$ cat src/rtl/timer_cmp_pkg.sv
// Shared types, default sizes and the round-robin search function for the
// timer compare scheduler.
package timer_cmp_pkg;

    localparam int DEF_NUM_CH = 4;
    localparam int DEF_CNT_W  = 64;
    localparam int MAX_CH     = 16;

    typedef enum logic {
        ST_IDLE = 1'b0,
        ST_SCAN = 1'b1
    } state_t;

    // First armed index strictly after ptr, wrapping; ptr itself is checked last
    // so a lone armed channel is revisited. Returns ptr when nothing is armed.
    function automatic int next_armed(input logic [MAX_CH-1:0] armed,
                                      input int ptr,
                                      input int num_ch);
        int idx;
        logic [MAX_CH-1:0] sh;
        next_armed = ptr;
        for (int k = MAX_CH; k >= 1; k--) begin
            if (k <= num_ch) begin
                idx = (ptr + k) % num_ch;
                sh  = armed >> idx;
                if (sh[0]) next_armed = idx;
            end
        end
    endfunction

endpackage

$ cat src/rtl/timer_cmp_sched_if.sv
// Configuration and status bus of the timer compare scheduler.
// TIMER_CMP_AUTO_RELOAD_EN adds the period and reload fields.
interface timer_cmp_sched_if
    import timer_cmp_pkg::*;
#(
    parameter int NUM_CH = DEF_NUM_CH,
    parameter int CNT_W  = DEF_CNT_W
);
    localparam int CH_W = $clog2(NUM_CH);

    logic              cfg_wr;
    logic [CH_W-1:0]   cfg_ch;
    logic [CNT_W-1:0]  cfg_cmp;
    logic              cfg_arm;
`ifdef TIMER_CMP_AUTO_RELOAD_EN
    logic [CNT_W-1:0]  cfg_per;
    logic              cfg_reload;
`endif
    logic [NUM_CH-1:0] int_en;
    logic [NUM_CH-1:0] int_clr;
    logic [NUM_CH-1:0] int_sts;
    logic [NUM_CH-1:0] cmp_match;
    logic [NUM_CH-1:0] armed;
    logic              tim_int;

`ifdef TIMER_CMP_AUTO_RELOAD_EN
    modport master (output cfg_wr, cfg_ch, cfg_cmp, cfg_arm, cfg_per, cfg_reload,
                           int_en, int_clr,
                    input  int_sts, cmp_match, armed, tim_int);
    modport slave  (input  cfg_wr, cfg_ch, cfg_cmp, cfg_arm, cfg_per, cfg_reload,
                           int_en, int_clr,
                    output int_sts, cmp_match, armed, tim_int);
`else
    modport master (output cfg_wr, cfg_ch, cfg_cmp, cfg_arm, int_en, int_clr,
                    input  int_sts, cmp_match, armed, tim_int);
    modport slave  (input  cfg_wr, cfg_ch, cfg_cmp, cfg_arm, int_en, int_clr,
                    output int_sts, cmp_match, armed, tim_int);
`endif

endinterface

$ cat src/rtl/timer_cmp_rr_pick.sv
// Round-robin picker: next armed channel after ptr, priority rotated from ptr+1.
module timer_cmp_rr_pick
    import timer_cmp_pkg::*;
#(
    parameter int NUM_CH = DEF_NUM_CH,
    parameter int CH_W   = $clog2(NUM_CH)
) (
    input  logic [NUM_CH-1:0] armed,
    input  logic [CH_W-1:0]   ptr,
    output logic [CH_W-1:0]   pick
);
    logic [MAX_CH-1:0] armed_ext;

    always_comb begin
        armed_ext             = '0;
        armed_ext[NUM_CH-1:0] = armed;
        pick                  = CH_W'(next_armed(armed_ext, int'(ptr), NUM_CH));
    end

endmodule

$ cat src/rtl/timer_cmp_sched.sv
// Shares one magnitude comparator across NUM_CH timer compare channels.
// TIMER_CMP_AUTO_RELOAD_EN enables periodic (auto-reload) channels.
//
//  state   | meaning
//  --------+-------------------------------------------------------------
//  ST_IDLE | no scanning; waits for timer_en, !dbg_mode and an armed channel
//  ST_SCAN | one armed channel compared against cnt per cycle (held in dbg)
module timer_cmp_sched
    import timer_cmp_pkg::*;
#(
    parameter int NUM_CH = DEF_NUM_CH,
    parameter int CNT_W  = DEF_CNT_W
) (
    input  logic             clk,
    input  logic             rst,
    input  logic             timer_en,
    input  logic             dbg_mode,
    input  logic [CNT_W-1:0] cnt,
    timer_cmp_sched_if.slave bus
);
    localparam int CH_W = $clog2(NUM_CH);

    state_t            state, state_nxt;
    logic [CNT_W-1:0]  cmp_r [NUM_CH];
    logic [NUM_CH-1:0] armed_r, sts_r, match_r;
    logic [NUM_CH-1:0] hit_vec, disarm_vec;
    logic [CH_W-1:0]   ptr, ptr_nxt;
    logic              scan_step, hit, write_hit;

`ifdef TIMER_CMP_AUTO_RELOAD_EN
    logic [CNT_W-1:0]  per_r [NUM_CH];
    logic [NUM_CH-1:0] reload_r, wrap_r;
    logic [CNT_W-1:0]  cnt_prev;
    logic [CNT_W:0]    reload_sum;
    logic              cnt_wrapped;

    assign reload_sum  = {1'b0, cmp_r[ptr]} + {1'b0, per_r[ptr]};
    assign cnt_wrapped = cnt < cnt_prev;
    assign disarm_vec  = hit_vec & ~reload_r;
    // A compare value that wrapped past 2^CNT_W waits until cnt wraps too.
    assign hit         = scan_step && armed_r[ptr] && !wrap_r[ptr] && (cnt >= cmp_r[ptr]);
`else
    assign disarm_vec  = hit_vec;
    assign hit         = scan_step && armed_r[ptr] && (cnt >= cmp_r[ptr]);
`endif

    assign write_hit = bus.cfg_wr && (bus.cfg_ch == ptr);
    assign hit_vec   = (hit && !write_hit) ? (NUM_CH'(1) << ptr) : '0;

    timer_cmp_rr_pick #(.NUM_CH(NUM_CH), .CH_W(CH_W)) u_pick (
        .armed (armed_r),
        .ptr   (ptr),
        .pick  (ptr_nxt)
    );

    always_comb begin
        state_nxt = state;
        scan_step = 1'b0;
        case (state)
            ST_IDLE: if (timer_en && !dbg_mode && (armed_r != '0)) state_nxt = ST_SCAN;
            ST_SCAN: begin
                if (!timer_en || (armed_r == '0)) state_nxt = ST_IDLE;
                else if (!dbg_mode)               scan_step = 1'b1;
            end
            default: state_nxt = ST_IDLE;
        endcase
    end

    always_ff @(posedge clk) begin
        if (rst) begin
            state   <= ST_IDLE;
            ptr     <= '0;
            armed_r <= '0;
            sts_r   <= '0;
            match_r <= '0;
            for (int i = 0; i < NUM_CH; i++) cmp_r[i] <= '0;
`ifdef TIMER_CMP_AUTO_RELOAD_EN
            for (int i = 0; i < NUM_CH; i++) per_r[i] <= '0;
            reload_r <= '0;
            wrap_r   <= '0;
            cnt_prev <= '0;
`endif
        end else begin
            state   <= state_nxt;
            match_r <= hit_vec;
            sts_r   <= (sts_r & ~bus.int_clr) | hit_vec;
            armed_r <= armed_r & ~disarm_vec;
            if (scan_step) ptr <= ptr_nxt;
`ifdef TIMER_CMP_AUTO_RELOAD_EN
            cnt_prev <= cnt;
            if (cnt_wrapped) wrap_r <= '0;
            if ((hit_vec != '0) && reload_r[ptr]) begin
                cmp_r[ptr] <= reload_sum[CNT_W-1:0];
                if (reload_sum[CNT_W] && !cnt_wrapped) wrap_r[ptr] <= 1'b1;
            end
`endif
            // Configuration write lands last so it overrides a same-cycle match.
            if (bus.cfg_wr) begin
                cmp_r[bus.cfg_ch]   <= bus.cfg_cmp;
                armed_r[bus.cfg_ch] <= bus.cfg_arm;
`ifdef TIMER_CMP_AUTO_RELOAD_EN
                per_r[bus.cfg_ch]    <= bus.cfg_per;
                reload_r[bus.cfg_ch] <= bus.cfg_reload;
                wrap_r[bus.cfg_ch]   <= 1'b0;
`endif
            end
        end
    end

    assign bus.int_sts   = sts_r;
    assign bus.cmp_match = match_r;
    assign bus.armed     = armed_r;
    assign bus.tim_int   = |(sts_r & bus.int_en);

endmodule
$ cat src/flat_wrapper.sv
// flat-port wrapper written by rule: the top's interface ports become plain ports
module timer_cmp_sched_flat import timer_cmp_pkg::*;
#(
    parameter int NUM_CH = DEF_NUM_CH,
    parameter int CNT_W  = DEF_CNT_W
)
  (clk, rst, timer_en, dbg_mode, cnt, bus_cfg_wr, bus_cfg_ch, bus_cfg_cmp, bus_cfg_arm, bus_int_en, bus_int_clr, bus_int_sts, bus_cmp_match, bus_armed, bus_tim_int);
  timer_cmp_sched_if #(.NUM_CH(NUM_CH), .CNT_W(CNT_W)) bus_i ();
  input  logic clk;
  input  logic rst;
  input  logic timer_en;
  input  logic dbg_mode;
  input  logic [CNT_W-1:0] cnt;
  input wire logic [$bits(bus_i.cfg_wr)-1:0] bus_cfg_wr;
  input wire logic [$bits(bus_i.cfg_ch)-1:0] bus_cfg_ch;
  input wire logic [$bits(bus_i.cfg_cmp)-1:0] bus_cfg_cmp;
  input wire logic [$bits(bus_i.cfg_arm)-1:0] bus_cfg_arm;
  input wire logic [$bits(bus_i.int_en)-1:0] bus_int_en;
  input wire logic [$bits(bus_i.int_clr)-1:0] bus_int_clr;
  output wire logic [$bits(bus_i.int_sts)-1:0] bus_int_sts;
  output wire logic [$bits(bus_i.cmp_match)-1:0] bus_cmp_match;
  output wire logic [$bits(bus_i.armed)-1:0] bus_armed;
  output wire logic [$bits(bus_i.tim_int)-1:0] bus_tim_int;
  assign bus_i.cfg_wr = bus_cfg_wr;
  assign bus_i.cfg_ch = bus_cfg_ch;
  assign bus_i.cfg_cmp = bus_cfg_cmp;
  assign bus_i.cfg_arm = bus_cfg_arm;
  assign bus_i.int_en = bus_int_en;
  assign bus_i.int_clr = bus_int_clr;
  assign bus_int_sts = bus_i.int_sts;
  assign bus_cmp_match = bus_i.cmp_match;
  assign bus_armed = bus_i.armed;
  assign bus_tim_int = bus_i.tim_int;
  timer_cmp_sched #(.NUM_CH(NUM_CH), .CNT_W(CNT_W)) u_core (.clk(clk), .rst(rst), .timer_en(timer_en), .dbg_mode(dbg_mode), .cnt(cnt), .bus(bus_i));
endmodule
$ cat config.mk
export PLATFORM = ihp-sg13g2
export DESIGN_NAME = timer_cmp_sched_flat
export DESIGN_NICKNAME = d
export VERILOG_FILES = /design/src/rtl/timer_cmp_pkg.sv /design/src/rtl/timer_cmp_sched_if.sv /design/src/rtl/timer_cmp_rr_pick.sv /design/src/rtl/timer_cmp_sched.sv /design/src/flat_wrapper.sv
export SDC_FILE = /design/constraint.sdc
export NUM_CORES = 1
export LEC_CHECK = 0
export BUFFER_PORTS_ARGS = -buffer_cell sg13g2_buf_2
export CAP_MARGIN = 40
export CORE_UTILIZATION = 60
export CTS_CLUSTER_SIZE = 8
export DETAILED_ROUTE_END_ITERATION = 8
export PLACE_DENSITY = 0.84
export SYNTH_ARGS = -nofsm -noshare
export SYNTH_HDL_FRONTEND = slang
export SYNTH_HIERARCHICAL = 1
export SYNTH_SLANG_ARGS = --single-unit
$ cat constraint.sdc
create_clock -name clk -period 2.64 [get_ports clk]
set_clock_uncertainty 0.15 [all_clocks]
set_input_delay 0.264 -clock clk [delete_from_list [all_inputs] [get_ports clk]]
set_output_delay 0.264 -clock clk [all_outputs]
set_load 0.005 [all_outputs]
Yosys cells after proc, flatten, opt, wreduce, memory -nomap -nowiden
Memory sizes are Yosys's and may differ from the RTL's. A register that Yosys moved wholly into a read port is not among the register bits.
Index checks and enable logic that the tools add are counted.

cells by class
  $add $sub $neg = 4
  order comparisons = 4
  eq/ne operators = 1
  shift-type cells = 5
  multiplexer cells = 27
  bitwise operators = 11
  reductions and logical operators = 21

operators by type and width
  cell                                                         count
  right shift 4 x 32 -> 1 bit                                  4
  greater-or-equal comparator 64 bit                           1
  2-to-1 mux 64 bit                                            1
  OR reduction 64 bit                                          1
  2-to-1 mux 2 bit                                             7
  2-to-1 mux 1 bit                                             13
  AND 4 bit                                                    3
  2-to-1 mux 4 bit                                             2
  inverter 4 bit                                               2
  nonzero test 4 bit                                           2
  OR reduction 2 bit                                           4
  logical AND 1 bit                                            7
  less-than comparator 2 x 3 -> 1 bit (second input constant)  2
  adder 2 x 1 -> 2 bit (second input constant)                 2
  adder 2 bit (second input constant)                          2
  AND 1 bit (first input constant)                             4
  bitwise mux 4 bit                                            1
  zero test 4 bit                                              1
  OR 4 bit                                                     1
  OR reduction 4 bit                                           1
  left shift 1 x 2 -> 4 bit (first input constant)             1
  zero test 1 bit                                              3
  binary-select mux 1 bit (select 2 bit)                       1
  demux 1 bit (select 2 bit)                                   1
  other kinds (6)                                              6

storage, ports and cells
  register bits = 15
  bits in writable memories = 256
  input bits = 144
  output and inout bits = 13
  logic and storage cells = 79
  memories kept = 1

memories
  name          words  bits a word  read ports  clocked after Yosys merged registers in  write ports  line                   RTL
  u_core.cmp_r  4      64           1           1                                        4            timer_cmp_sched.sv:24  logic [CNT_W-1:0] cmp_r [NUM_CH];

Depth between registers and ports, before layout
Gate-level depths: netlist (run 1).

  depth in word-level cells = 12
  gate-level depth with buffers = 14

Modules after synthesis
Netlist (run 1), hierarchy kept.

by module, submodules not included
  module             times used  cells an instance  area an instance (µm²)  sequential area each (µm²)
  timer_cmp_sched    1           1611               27148.3                 13373.9
  timer_cmp_rr_pick  1           14                 137.9                   0.0

Worst setup path after synthesis (run 1)
OpenSTA, ideal clock, no wires.

  kind = reg2reg
  start point = register (tool-made name)
  end point = register u_core.sts_r[3], in the netlist u_core/bus.int_sts[3]
  setup time = 0.128 ns
  arrival time = 1.622 ns
  required time = 2.362 ns
  path slack = 0.740 ns
  cell stages (with the launch flop) = 14
  clock period less this slack = 1.900 ns
  cell sequence = dfrbpq_1 buf_16 buf_16 mux4_1 xnor2_1 nand3_1 nor4_2 nand2_1 nor2_1 a221oi_1 nor3_2 o21ai_1 buf_4 o21ai_1

RTL lines
  item                  line                   RTL
  to (signal assigned)  timer_cmp_sched.sv:86  sts_r <= (sts_r & ~bus.int_clr) | hit_vec;
  to (decl)             timer_cmp_sched.sv:25  logic [NUM_CH-1:0] armed_r, sts_r, match_r;

==> flow_summary_export.csv, run 1 <==
group,metric,value,unit
synthesis,synth-simple-area-share,22.6,%
sta,period_share,96.8,%
pwr,leakage,901,nW
setup_path,critPathCapture,"u_core/bus.armed[2]",
synthesis,synth_comb_area_leader,"simple AND/OR/NAND/NOR gates",
placed_design,place_congestion,0.521,
clocking,cts_buffers,44,
sta,relSlewSlack,79.1,%
floorplan,start_util,60.6,%
global_routing,grt_antenna_before_repair,0,
synthesis,syn_area_per_cell,16.8,um^2
sta,drv_slew,0,
setup_path,end_kind,"flop",
setup_path,crit_type,"flop to flop",
synthesis,synth-seq-cells,273,
finish,area_delta_synth_final,24.4,%
job,drv_cap,0,
sta,max_freq,0.391,GHz
pwr,power.density,299,nW/um^2
finish,drive_gt1_share,10.5,%
sta,worstMarginPinSlew,525,ps
routing,drt_pre_antenna_iters,5,
setup_path,crit_fanout,8,
sta,final_hold_viol_count,0,
placed_design,portBuffers,156,
synthesis,syn_area,27300,um^2
finish,finalNetCount,2361,
sta,drv_fanout,0,
finish,final.fill_count,1918,
clocking,cts-root-buf,"buf_8",
floorplan,die_y,248,um
sta,period_needed,2560,ps
routing,drt-initial-drc-count,1046,
pwr,finalPower,0.0101,W
setup_path,cp-start-kind,"flop",
setup_path,rr_endpoint,"u_core/bus.armed[2]",
synthesis,yosysWarnings,5,
setup_path,worstPathRequired,2670,ps
routing,viasPerCell,6.36,
pwr,ir_drop,9.03,mV
global_routing,grt_pass1_wl,96000,um
setup_path,reg2regPathDepth,13,
global_routing,grt_pass1_vias,13800,
clocking,htree_levels,3,
routing,vias,14100,
routing,drc,0,
synthesis,synth_ff_type,"dfrbpq_1",
floorplan,taps,0,
routing,routed_wl,62500,um
floorplan,fp.dieW,248,um
outcome,outcome,"complete, no violations",
synthesis,synth_compound_area_share,11.5,%
clocking,clk_latency,310,ps
clocking,clock-sinks,273,
finish,final_cell_count_no_fill,2222,
synthesis,yosys.area_share.xor_xnor,1.49,%
clocking,path_clk_slew,30,ps
routing,ant_nets,0,
sta,setup_violations,0,
sta,whs,21.6,ps
global_routing,grt_util_all_layers,13.1,%
global_routing,gr-total-overflow,0,
setup_path,worst-r2r-setup-slack,80,ps
floorplan,ios,157,
sta,rsz0062_at_grt,"yes",
floorplan,fp.coreArea,45000,um^2
global_routing,grt_start_max_net_pins,9,
synthesis,synth-seq-area-share,49.0,%
synthesis,muxShareOfSynthArea,9.54,%
clocking,cts.path.max_buffers,3,
finish,finalInstanceArea,33900,um^2
routing,post_drt_wl_per_cell,28.1,um
placed_design,placed_cell_area,30900,um^2
setup_path,worstPathArrival,2590,ps
placed_design,place_hpwl,47800,um
min_path,hold_path_class,"primary input to flop",
clocking,cts_tree,"built",
synthesis,synth.distinct_cells,34,
synthesis,synthCells,1625,
finish,antennaDiodeCount,0,
floorplan,die_area,61600,um^2
floorplan,rows,56,
finish,post-route-util,75.4,%
placed_design,place_inst,2120,
cells by family after synthesis:
kind of cell | Yosys count
flops | 273
compound gates | 338
xor+xnor | 28
simple gates | 723
buf+inv | 189
other cells | 1
mux | 73
Yosys cell counts, drive strengths merged (15+ instances only):
library cell  count  area [um^2]
mux4             64         2440
nand2           285         2070
nand3           273         2480
xnor2            23          334
inv              49          267
dfrbpq          273        13400
buf             140         1320
nor3             23          223
a22oi            15          163
and2             15          136
nand2b           36          332
a21oi           271         2460
o21ai            39          354
nor2             26          189
nor2b            16          145
report_power, final:
group          total [W]  internal, W  switching, W
Clock            0.00376      0.00250       0.00126
Combinational   0.000628     0.000240      0.000387
Sequential       0.00575      0.00571     0.0000368
Total             0.0101      0.00845       0.00168
cells in the final DEF, fill, tap and decap left out, drive strengths merged, types with 15 or more instances in the layout:
master	count
nand2	285
nor2b	16
nand3	273
nor3	23
a21oi	271
dfrbpq	273
mux4	64
o21ai	39
xnor2	23
nand2b	36
inv	50
and2	15
nor2	26
a22oi	15
buf	423
tiehi	273
dlygate4sd3	41
through the flow:
step | setup TNS (ps) | setup slack [ps]
3_5_place_dp | -1870 | -281
3_3_place_gp | -1110 | -200
4_1_cts | 0 | 39.1
5_1_grt | -127 | -29.1
2_1_floorplan | 0 | 740
6_report | 0 | 83.5
state kept, by name, summed over array words and instances (netlist names), named ones only:
register	count
u_core/bus.cmp_match	4
u_core/state	1
u_core/bus.int_sts	4
u_core/cmp_r	256
u_core/ptr	2
u_core/bus.armed	4
critical path, stage by stage (launching register included):
cell and delay [ps]:
dfrbpq_2 210, buf_16 100, buf_16 80, mux4_1 210, a21o_1 140, a221oi_1 100
and3_1 100, o21ai_1 150, nand3_1 210, a221oi_1 470, nor3_2 170, buf_1 120
nor3_1 120, nand3b_1 100
how the worst min path moves through the flow:
| stage | slack, ps | cells past startpoint | endpoint | start |
|---|---|---|---|---|
| 2_1_floorplan | 130 | 2 | u_core/state | u_core/state |
| 3_3_place_gp | 140 | 2 | u_core/cmp_r[0][28] | u_core/cmp_r[0][28] |
| 3_5_place_dp | 140 | 2 | u_core/cmp_r[3][10] | u_core/cmp_r[3][10] |
| 4_1_cts | 0.9 | 3 | u_core/cmp_r[2][51] | bus_cfg_cmp[51] |
| 5_1_grt | 1 | 3 | u_core/cmp_r[0][26] | bus_cfg_cmp[26] |
| 6_report | 20 | 3 | u_core/cmp_r[2][24] | bus_cfg_cmp[24] |
layer usage:
metal	routed length (um)	track usage, %	part of all wire, %
Metal3	26500	19.7	42
Metal2	32400	33.8	52
Metal4	3530	0.396	5.6
Metal5	49	0	0.078
area by class of cell:
type                            count  area (um^2)  share of cell area [%]
Timing Repair Buffer              414         3910                    11.5
Multi-Input combinational cell   1162        12300                    36.3
Inverter                           49          267                   0.786
Sequential cell                   273        13400                    39.4
Clock buffer                       50         2070                    6.11
Clock inverter                      1         5.44                  0.0160
Tie cell                          273         1980                    5.84
what timing repair did:
item | 4_1_cts | 5_1_grt
endpoints found under the setup margin | 12 | 12
setup buffers | 2 | 8
pin swaps | 4 | 11
hold buffers | 35 | 6
endpoints found under the hold margin | 60 | 10
gates resized for setup | 3 | 13
Note: power is estimated with default switching activity, not from simulation.
==> inputs of run 2 (changes only) <==
Settings changed: CORE_UTILIZATION 60 to 54, HOLD_SLACK_MARGIN from default to 0.02, PLACE_DENSITY 0.84 to 0.8.
Clock period 2.64 ns to 2.15 ns, I/O delays scaled along.
==> flow_summary_export.csv, run 2 (same netlist as run 1, synthesis figures left out) <==
group,metric,value,unit
outcome,outcome,"finished, violations left",
outcome,violations,"setup timing",
floorplan,start_util,54.6,%
finish,layout_commonest_cell,"nand2_1",
pwr,power.density,359,nW/um^2
placed_design,dp_slack,-180,ps
clocking,cts-root-buf,"buf_8",
floorplan,fp.dieW,260,um
sta,period_needed,2260,ps
sta,setup_violations,11,
placed_design,place_congestion,0.544,
global_routing,use_metal2,31.7,%
global_routing,use_metal3,17.8,%
clocking,htree_levels,3,
floorplan,die_area,67500,um^2
routing,drt_pre_antenna_iters,5,
finish,largest_reg_flops,256,
setup_path,end_kind,"flop",
sta,max_freq,0.442,GHz
pwr,clockPowerShare,37.0,%
pwr,p_sw,0.00208,W
min_path,hold_path_class,"primary input to flop",
floorplan,fp.coreArea,50000,um^2
floorplan,ios,157,
sta,drv_fanout,0,
clocking,path_clk_slew,30,ps
job,drv_cap,0,
global_routing,grt_util_all_layers,12.1,%
pwr,p_int,0.0104,W
setup_path,crit_type,"flop to flop",
floorplan,rows,59,
finish,final.fill_count,2268,
setup_path,worstPathRequired,2180,ps
sta,whs,87.1,ps
setup_path,worstPathCellList,"buf_8 > buf_8 > mux4_1 > nand2b_1 > o21ai_1 > nor4_2 > or4_1 > nand3_1 > a221oi_1 > nor3_2 > o21ai_1 > buf_4 > o21ai_1",
setup_path,cp-start-kind,"flop",
global_routing,grtUsagemetal4,0.604,%
global_routing,grt_pass1_vias,14100,
clocking,clk_latency,310,ps
clocking,cts_buffers,44,
global_routing,grt_pass1_wl,98900,um
finish,antennaDiodeCount,0,
pwr,pwr-share-seq,56.5,%
routing,routed_wl,63600,um
finish,finalNetCount,2414,
sta,worstMarginPinSlew,405,ps
global_routing,grt_start_max_net_pins,9,
clocking,clock-sinks,273,
floorplan,taps,0,
routing,vias,14200,
routing,drc,0,
setup_path,path_common_cell,"o21ai_1",
sta,setup_ws,-114,ps
clocking,cts.path.max_buffers,3,
setup_path,crit_slowest_cell,"a221oi_1",
routing,post_drt_wl_per_cell,28.0,um
finish,area_delta_synth_final,27.5,%
setup_path,worstPathArrival,2290,ps
placed_design,portBuffers,156,
sta,relSlewSlack,83.8,%
routing,drt-initial-drc-count,967,
pwr,leakage,1170,nW
clocking,cts_tree,"built",
global_routing,gr-total-overflow,0,
finish,final_cell_count_no_fill,2275,
pwr,ir_drop,10.2,mV
pwr,comb_power_share,6.5,%
finish,max_flop_register,"u_core/cmp_r",
finish,mostFrequentLayoutCells,"285 x nand2_1, 273 x nand3_1, 273 x tiehi, 271 x dfrbpq_1, 270 x a21oi_1",
setup_path,max_stage_delay,330,ps
setup_path,crit_fanout,7,
sta,period_share,105,%
sta,rsz0062_at_grt,"yes",
finish,post-route-util,69.6,%
finish,drive_gt1_share,11.9,%
placed_design,place_inst,2145,
pwr,swShare,16.6,%
global_routing,grt_antenna_before_repair,0,
pwr,finalPower,0.0125,W
routing,ant_nets,0,
sta,drv_slew,0,
routing,viasPerCell,6.24,
floorplan,die_y,260,um
placed_design,place_hpwl,48100,um
global_routing,grt_busiest_layer,"Metal2",
sta,final_hold_viol_count,0,
run 2: cell count changes in the layout (fill, tap and decap cells not counted), moves of 2 or more:
| cell | before | now |
|---|---|---|
| buf_16 | 45 | 43 |
| buf_8 | 13 | 25 |
| nor4_1 | 6 | 4 |
| nor4_2 | 3 | 5 |
| buf_2 | 166 | 187 |
| buf_1 | 197 | 189 |
| dlygate4sd3_1 | 41 | 70 |
run 2: critical path: cells and delay by family (launching register included):
kind / cells / cell delay (ps)
buffers and inverters: 3 / 320
DFF: 1 / 190
AOI/OAI and AO/OA: 4 / 580
and+or+nand+nor: 5 / 660
muxes: 1 / 220
run 2: power by group through the flow:
stage	Combinational, W	Sequential (W)	Clock [W]
4_1_cts	0.000789	0.00706	0.00462
3_3_place_gp	0.000684	0.00711	0
6_report	0.000812	0.00706	0.00462
5_1_grt	0.000891	0.00706	0.00480
2_1_floorplan	0.000396	0.00710	0
3_5_place_dp	0.000703	0.00711	0
run 2: path summary, 6_finish.rpt:
check,startpoint,to,slack (ps),depth (start not counted)
min,bus_cfg_arm,u_core/bus.armed[2],90,4
max,flop,u_core/bus.int_sts[0],-110,13
max reg2reg,flop,u_core/bus.int_sts[0],-110,13
min reg2reg,u_core/cmp_r[0][52],u_core/cmp_r[0][52],150,2
run 2: per-stage QoR:
step | instance area, um^2 | TNS, ps
3_5_place_dp | 31400 | -1700
4_1_cts | 34700 | -1300
2_1_floorplan | 29300 | 0
6_report | 34800 | -951
3_3_place_gp | 31400 | -1350
5_1_grt | 34800 | -2500
run 2: layer usage:
layer	part of all wire (%)	vias up	wire, um
Metal1	-	7021	-
Metal2	53	6560	33500
Metal3	41	600	26300
Metal4	5.9	8	3770
Metal5	0.050	-	32
run 2: final cells by class:
type / count / area (um^2) / area share (%)
Clock inverter: 1 / 5.44 / 0.0157
Timing Repair Buffer: 467 / 4720 / 13.6
Inverter: 49 / 269 / 0.772
Sequential cell: 273 / 13400 / 38.5
Tie cell: 273 / 1980 / 5.70
Clock buffer: 50 / 2070 / 5.96
Multi-Input combinational cell: 1162 / 12400 / 35.5
run 2: repair_timing:
action / CTS / global route
pin swaps: 6 / 10
resized for setup: 7 / 7
endpoints found under the hold margin: 260 / 0
setup endpoints to repair: 12 / 12
cloned: 0 / 0
setup buffers: 5 / 4
hold buffers: 70 / 0
==> inputs of run 3 (changes only) <==
Settings changed: CORE_UTILIZATION 54 to 55, CTS_BUF_LIST from default to sg13g2_buf_4 sg13g2_buf_8, PLACE_DENSITY 0.8 to 0.81, SYNTH_HIERARCHICAL 1 to default.
==> flow_summary_export.csv, run 3 <==
group,metric,value,unit
sta,setup_violations,7,
floorplan,taps,0,
clocking,clock-sinks,273,
sta,drv_slew,0,
floorplan,ios,157,
synthesis,synth_comb_area_leader,"simple AND/OR/NAND/NOR gates",
sta,period_share,103,%
finish,largest_reg_flops,256,
pwr,power.density,320,nW/um^2
synthesis,yosysWarnings,1,
setup_path,cp-start-kind,"flop",
floorplan,die_y,257,um
placed_design,place_inst,2159,
placed_design,placed_cell_area,31400,um^2
global_routing,grt_pass1_wl,95800,um
min_path,min_from,"bus_cfg_wr",
routing,drc,0,
sta,final_hold_viol_count,0,
floorplan,fp.coreArea,48500,um^2
outcome,violations,"setup timing",
routing,drt-initial-drc-count,1013,
finish,finalInstanceArea,34100,um^2
outcome,outcome,"finished, violations left",
synthesis,synthTopCellsByCount,"280 x nand2_1, 273 x dfrbpq_1, 267 x a21oi_1, 263 x nand3_1, 128 x buf_1",
floorplan,die_area,66000,um^2
routing,drt_pre_antenna_iters,5,
global_routing,grt_start_max_net_pins,9,
synthesis,yosys.area_share.xor_xnor,1.45,%
synthesis,synth_ff_type,"dfrbpq_1",
clocking,cts-root-buf,"buf_8",
synthesis,yosysMostFrequentCell,"nand2_1",
pwr,ir_drop,9.54,mV
placed_design,place_hpwl,48800,um
setup_path,crit_type,"flop to flop",
synthesis,yosys.area.top_type,"dfrbpq_1",
sta,relSlewSlack,82.3,%
routing,viasPerCell,6.11,
finish,area_delta_synth_final,25.8,%
synthesis,syn_area_per_cell,16.8,um^2
finish,finalNetCount,2431,
job,drv_cap,0,
placed_design,portBuffers,156,
setup_path,worstPathArrival,2210,ps
sta,period_needed,2210,ps
placed_design,place_congestion,0.499,
global_routing,grt_pass1_vias,13800,
clocking,path_clk_slew,30,ps
global_routing,grt_util_all_layers,12.1,%
sta,max_freq,0.452,GHz
floorplan,start_util,55.8,%
clocking,cts_tree,"built",
synthesis,synth.distinct_cells,33,
finish,mostFrequentLayoutCells,"277 x nand2_1, 273 x tiehi, 272 x dfrbpq_1, 266 x a21oi_1, 263 x nand3_1",
sta,tns,-168,ps
floorplan,fp.dieW,257,um
sta,setup_ws,-61.6,ps
setup_path,crit_fanout,7,
synthesis,synth-seq-cells,273,
synthesis,synth_top_area_share,49.4,%
clocking,htree_levels,3,
synthesis,synth-seq-area-share,49.4,%
finish,final.fill_count,2228,
sta,worstMarginPinSlew,443,ps
routing,post_drt_wl_per_cell,27.0,um
pwr,leakage,1100,nW
sta,rsz0062_at_grt,"yes",
global_routing,gr-total-overflow,0,
finish,drive_gt1_share,11.9,%
clocking,cts_buffers,44,
routing,vias,14000,
routing,routed_wl,62000,um
synthesis,synthCells,1615,
finish,layout_commonest_cell,"nand2_1",
synthesis,muxShareOfSynthArea,9.15,%
finish,antennaDiodeCount,0,
synthesis,synth_compound_area_share,11.7,%
setup_path,worstPathRequired,2150,ps
synthesis,synth-simple-area-share,22.7,%
clocking,cts.path.max_buffers,3,
finish,max_flop_register,"u_core.cmp_r",
sta,whs,44.1,ps
routing,ant_nets,0,
global_routing,grt_antenna_before_repair,0,
sta,drv_fanout,0,
finish,final_cell_count_no_fill,2292,
min_path,hold_path_class,"primary input to flop",
synthesis,yosys-top-cells-area,"dfrbpq_1 49%, mux4_1 9.1%, a21oi_1 8.9%",
synthesis,syn_area,27100,um^2
setup_path,end_kind,"flop",
clocking,clk_latency,290,ps
floorplan,rows,58,
run 3: where the power goes:
part | switching [W] | internal [W]
clock | 0.00132 | 0.00169
sequential | 0.0000369 | 0.00700
combinational | 0.000500 | 0.000370
total | 0.00185 | 0.00906
run 3: final cells by class:
cell class / count / area, um^2 / share of cell area, %
multi-input cells: 1150 / 12200 / 35.9
clock inverters: 2 / 23.6 / 0.0692
inverters: 47 / 258 / 0.756
clock buffers: 49 / 1160 / 3.39
repair buffers: 498 / 5030 / 14.8
flip-flops and latches: 273 / 13400 / 39.3
tie cells: 273 / 1980 / 5.82
run 3: per-layer routing:
layer / up-vias / wire [um] / global-route usage, %
Metal1: 7046 / - / -
Metal2: 6366 / 32600 / 31.5
Metal3: 585 / 25800 / 18.0
Metal4: 4 / 3550 / 0.407
Metal5: - / 37 / 0
run 3: kinds of logic after synthesis:
group                     Yosys count
buffers and inverters             191
xor gates and xnor gates           27
DFF                               273
AOI/OAI and AO/OA                 336
other                               1
and+or+nand+nor                   722
muxes                              65
run 3: worst paths after layout:
path / end / slack, ps / cells after the start
hold reg to reg: u_core.cmp_r[3][9] / 150 / 2
setup reg to reg: u_core.bus.int_sts[3] / -60 / 14
setup / recovery: u_core.bus.int_sts[3] / -60 / 14
hold / removal: u_core.cmp_r[0][30] / 40 / 3
run 3: per-stage QoR:
stage | utilization (%) | total power (W) | setup WS, ps
5_1_grt | 70.2 | 0.0112 | -170
3_5_place_dp | 64.8 | 0.00786 | -156
2_1_floorplan | - | 0.00752 | 307
6_report | 70.2 | 0.0109 | -61.6
3_3_place_gp | 64.8 | 0.00784 | -102
4_1_cts | 69.8 | 0.0109 | -75.5
run 3: critical path, cell delays in order (launching register included):
cell and delay (ps):
dfrbpq_2 250, buf_16 110, buf_8 70, mux4_1 220
and2_1 80, or4_1 210, nor4_2 130, buf_2 130
and4_1 160, o21ai_1 60, nand4_1 60, buf_4 110
a22oi_1 110, buf_2 130, o21ai_1 90
run 3: what timing repair did:
| item | 4_1_cts | 5_1_grt |
|---|---|---|
| hold endpoints to repair | 260 | 0 |
| hold buffers | 70 | 0 |
| pin swaps | 6 | 28 |
| setup buffers | 7 | 11 |
| setup endpoints to repair | 12 | 12 |
| resized for setup | 5 | 23 |
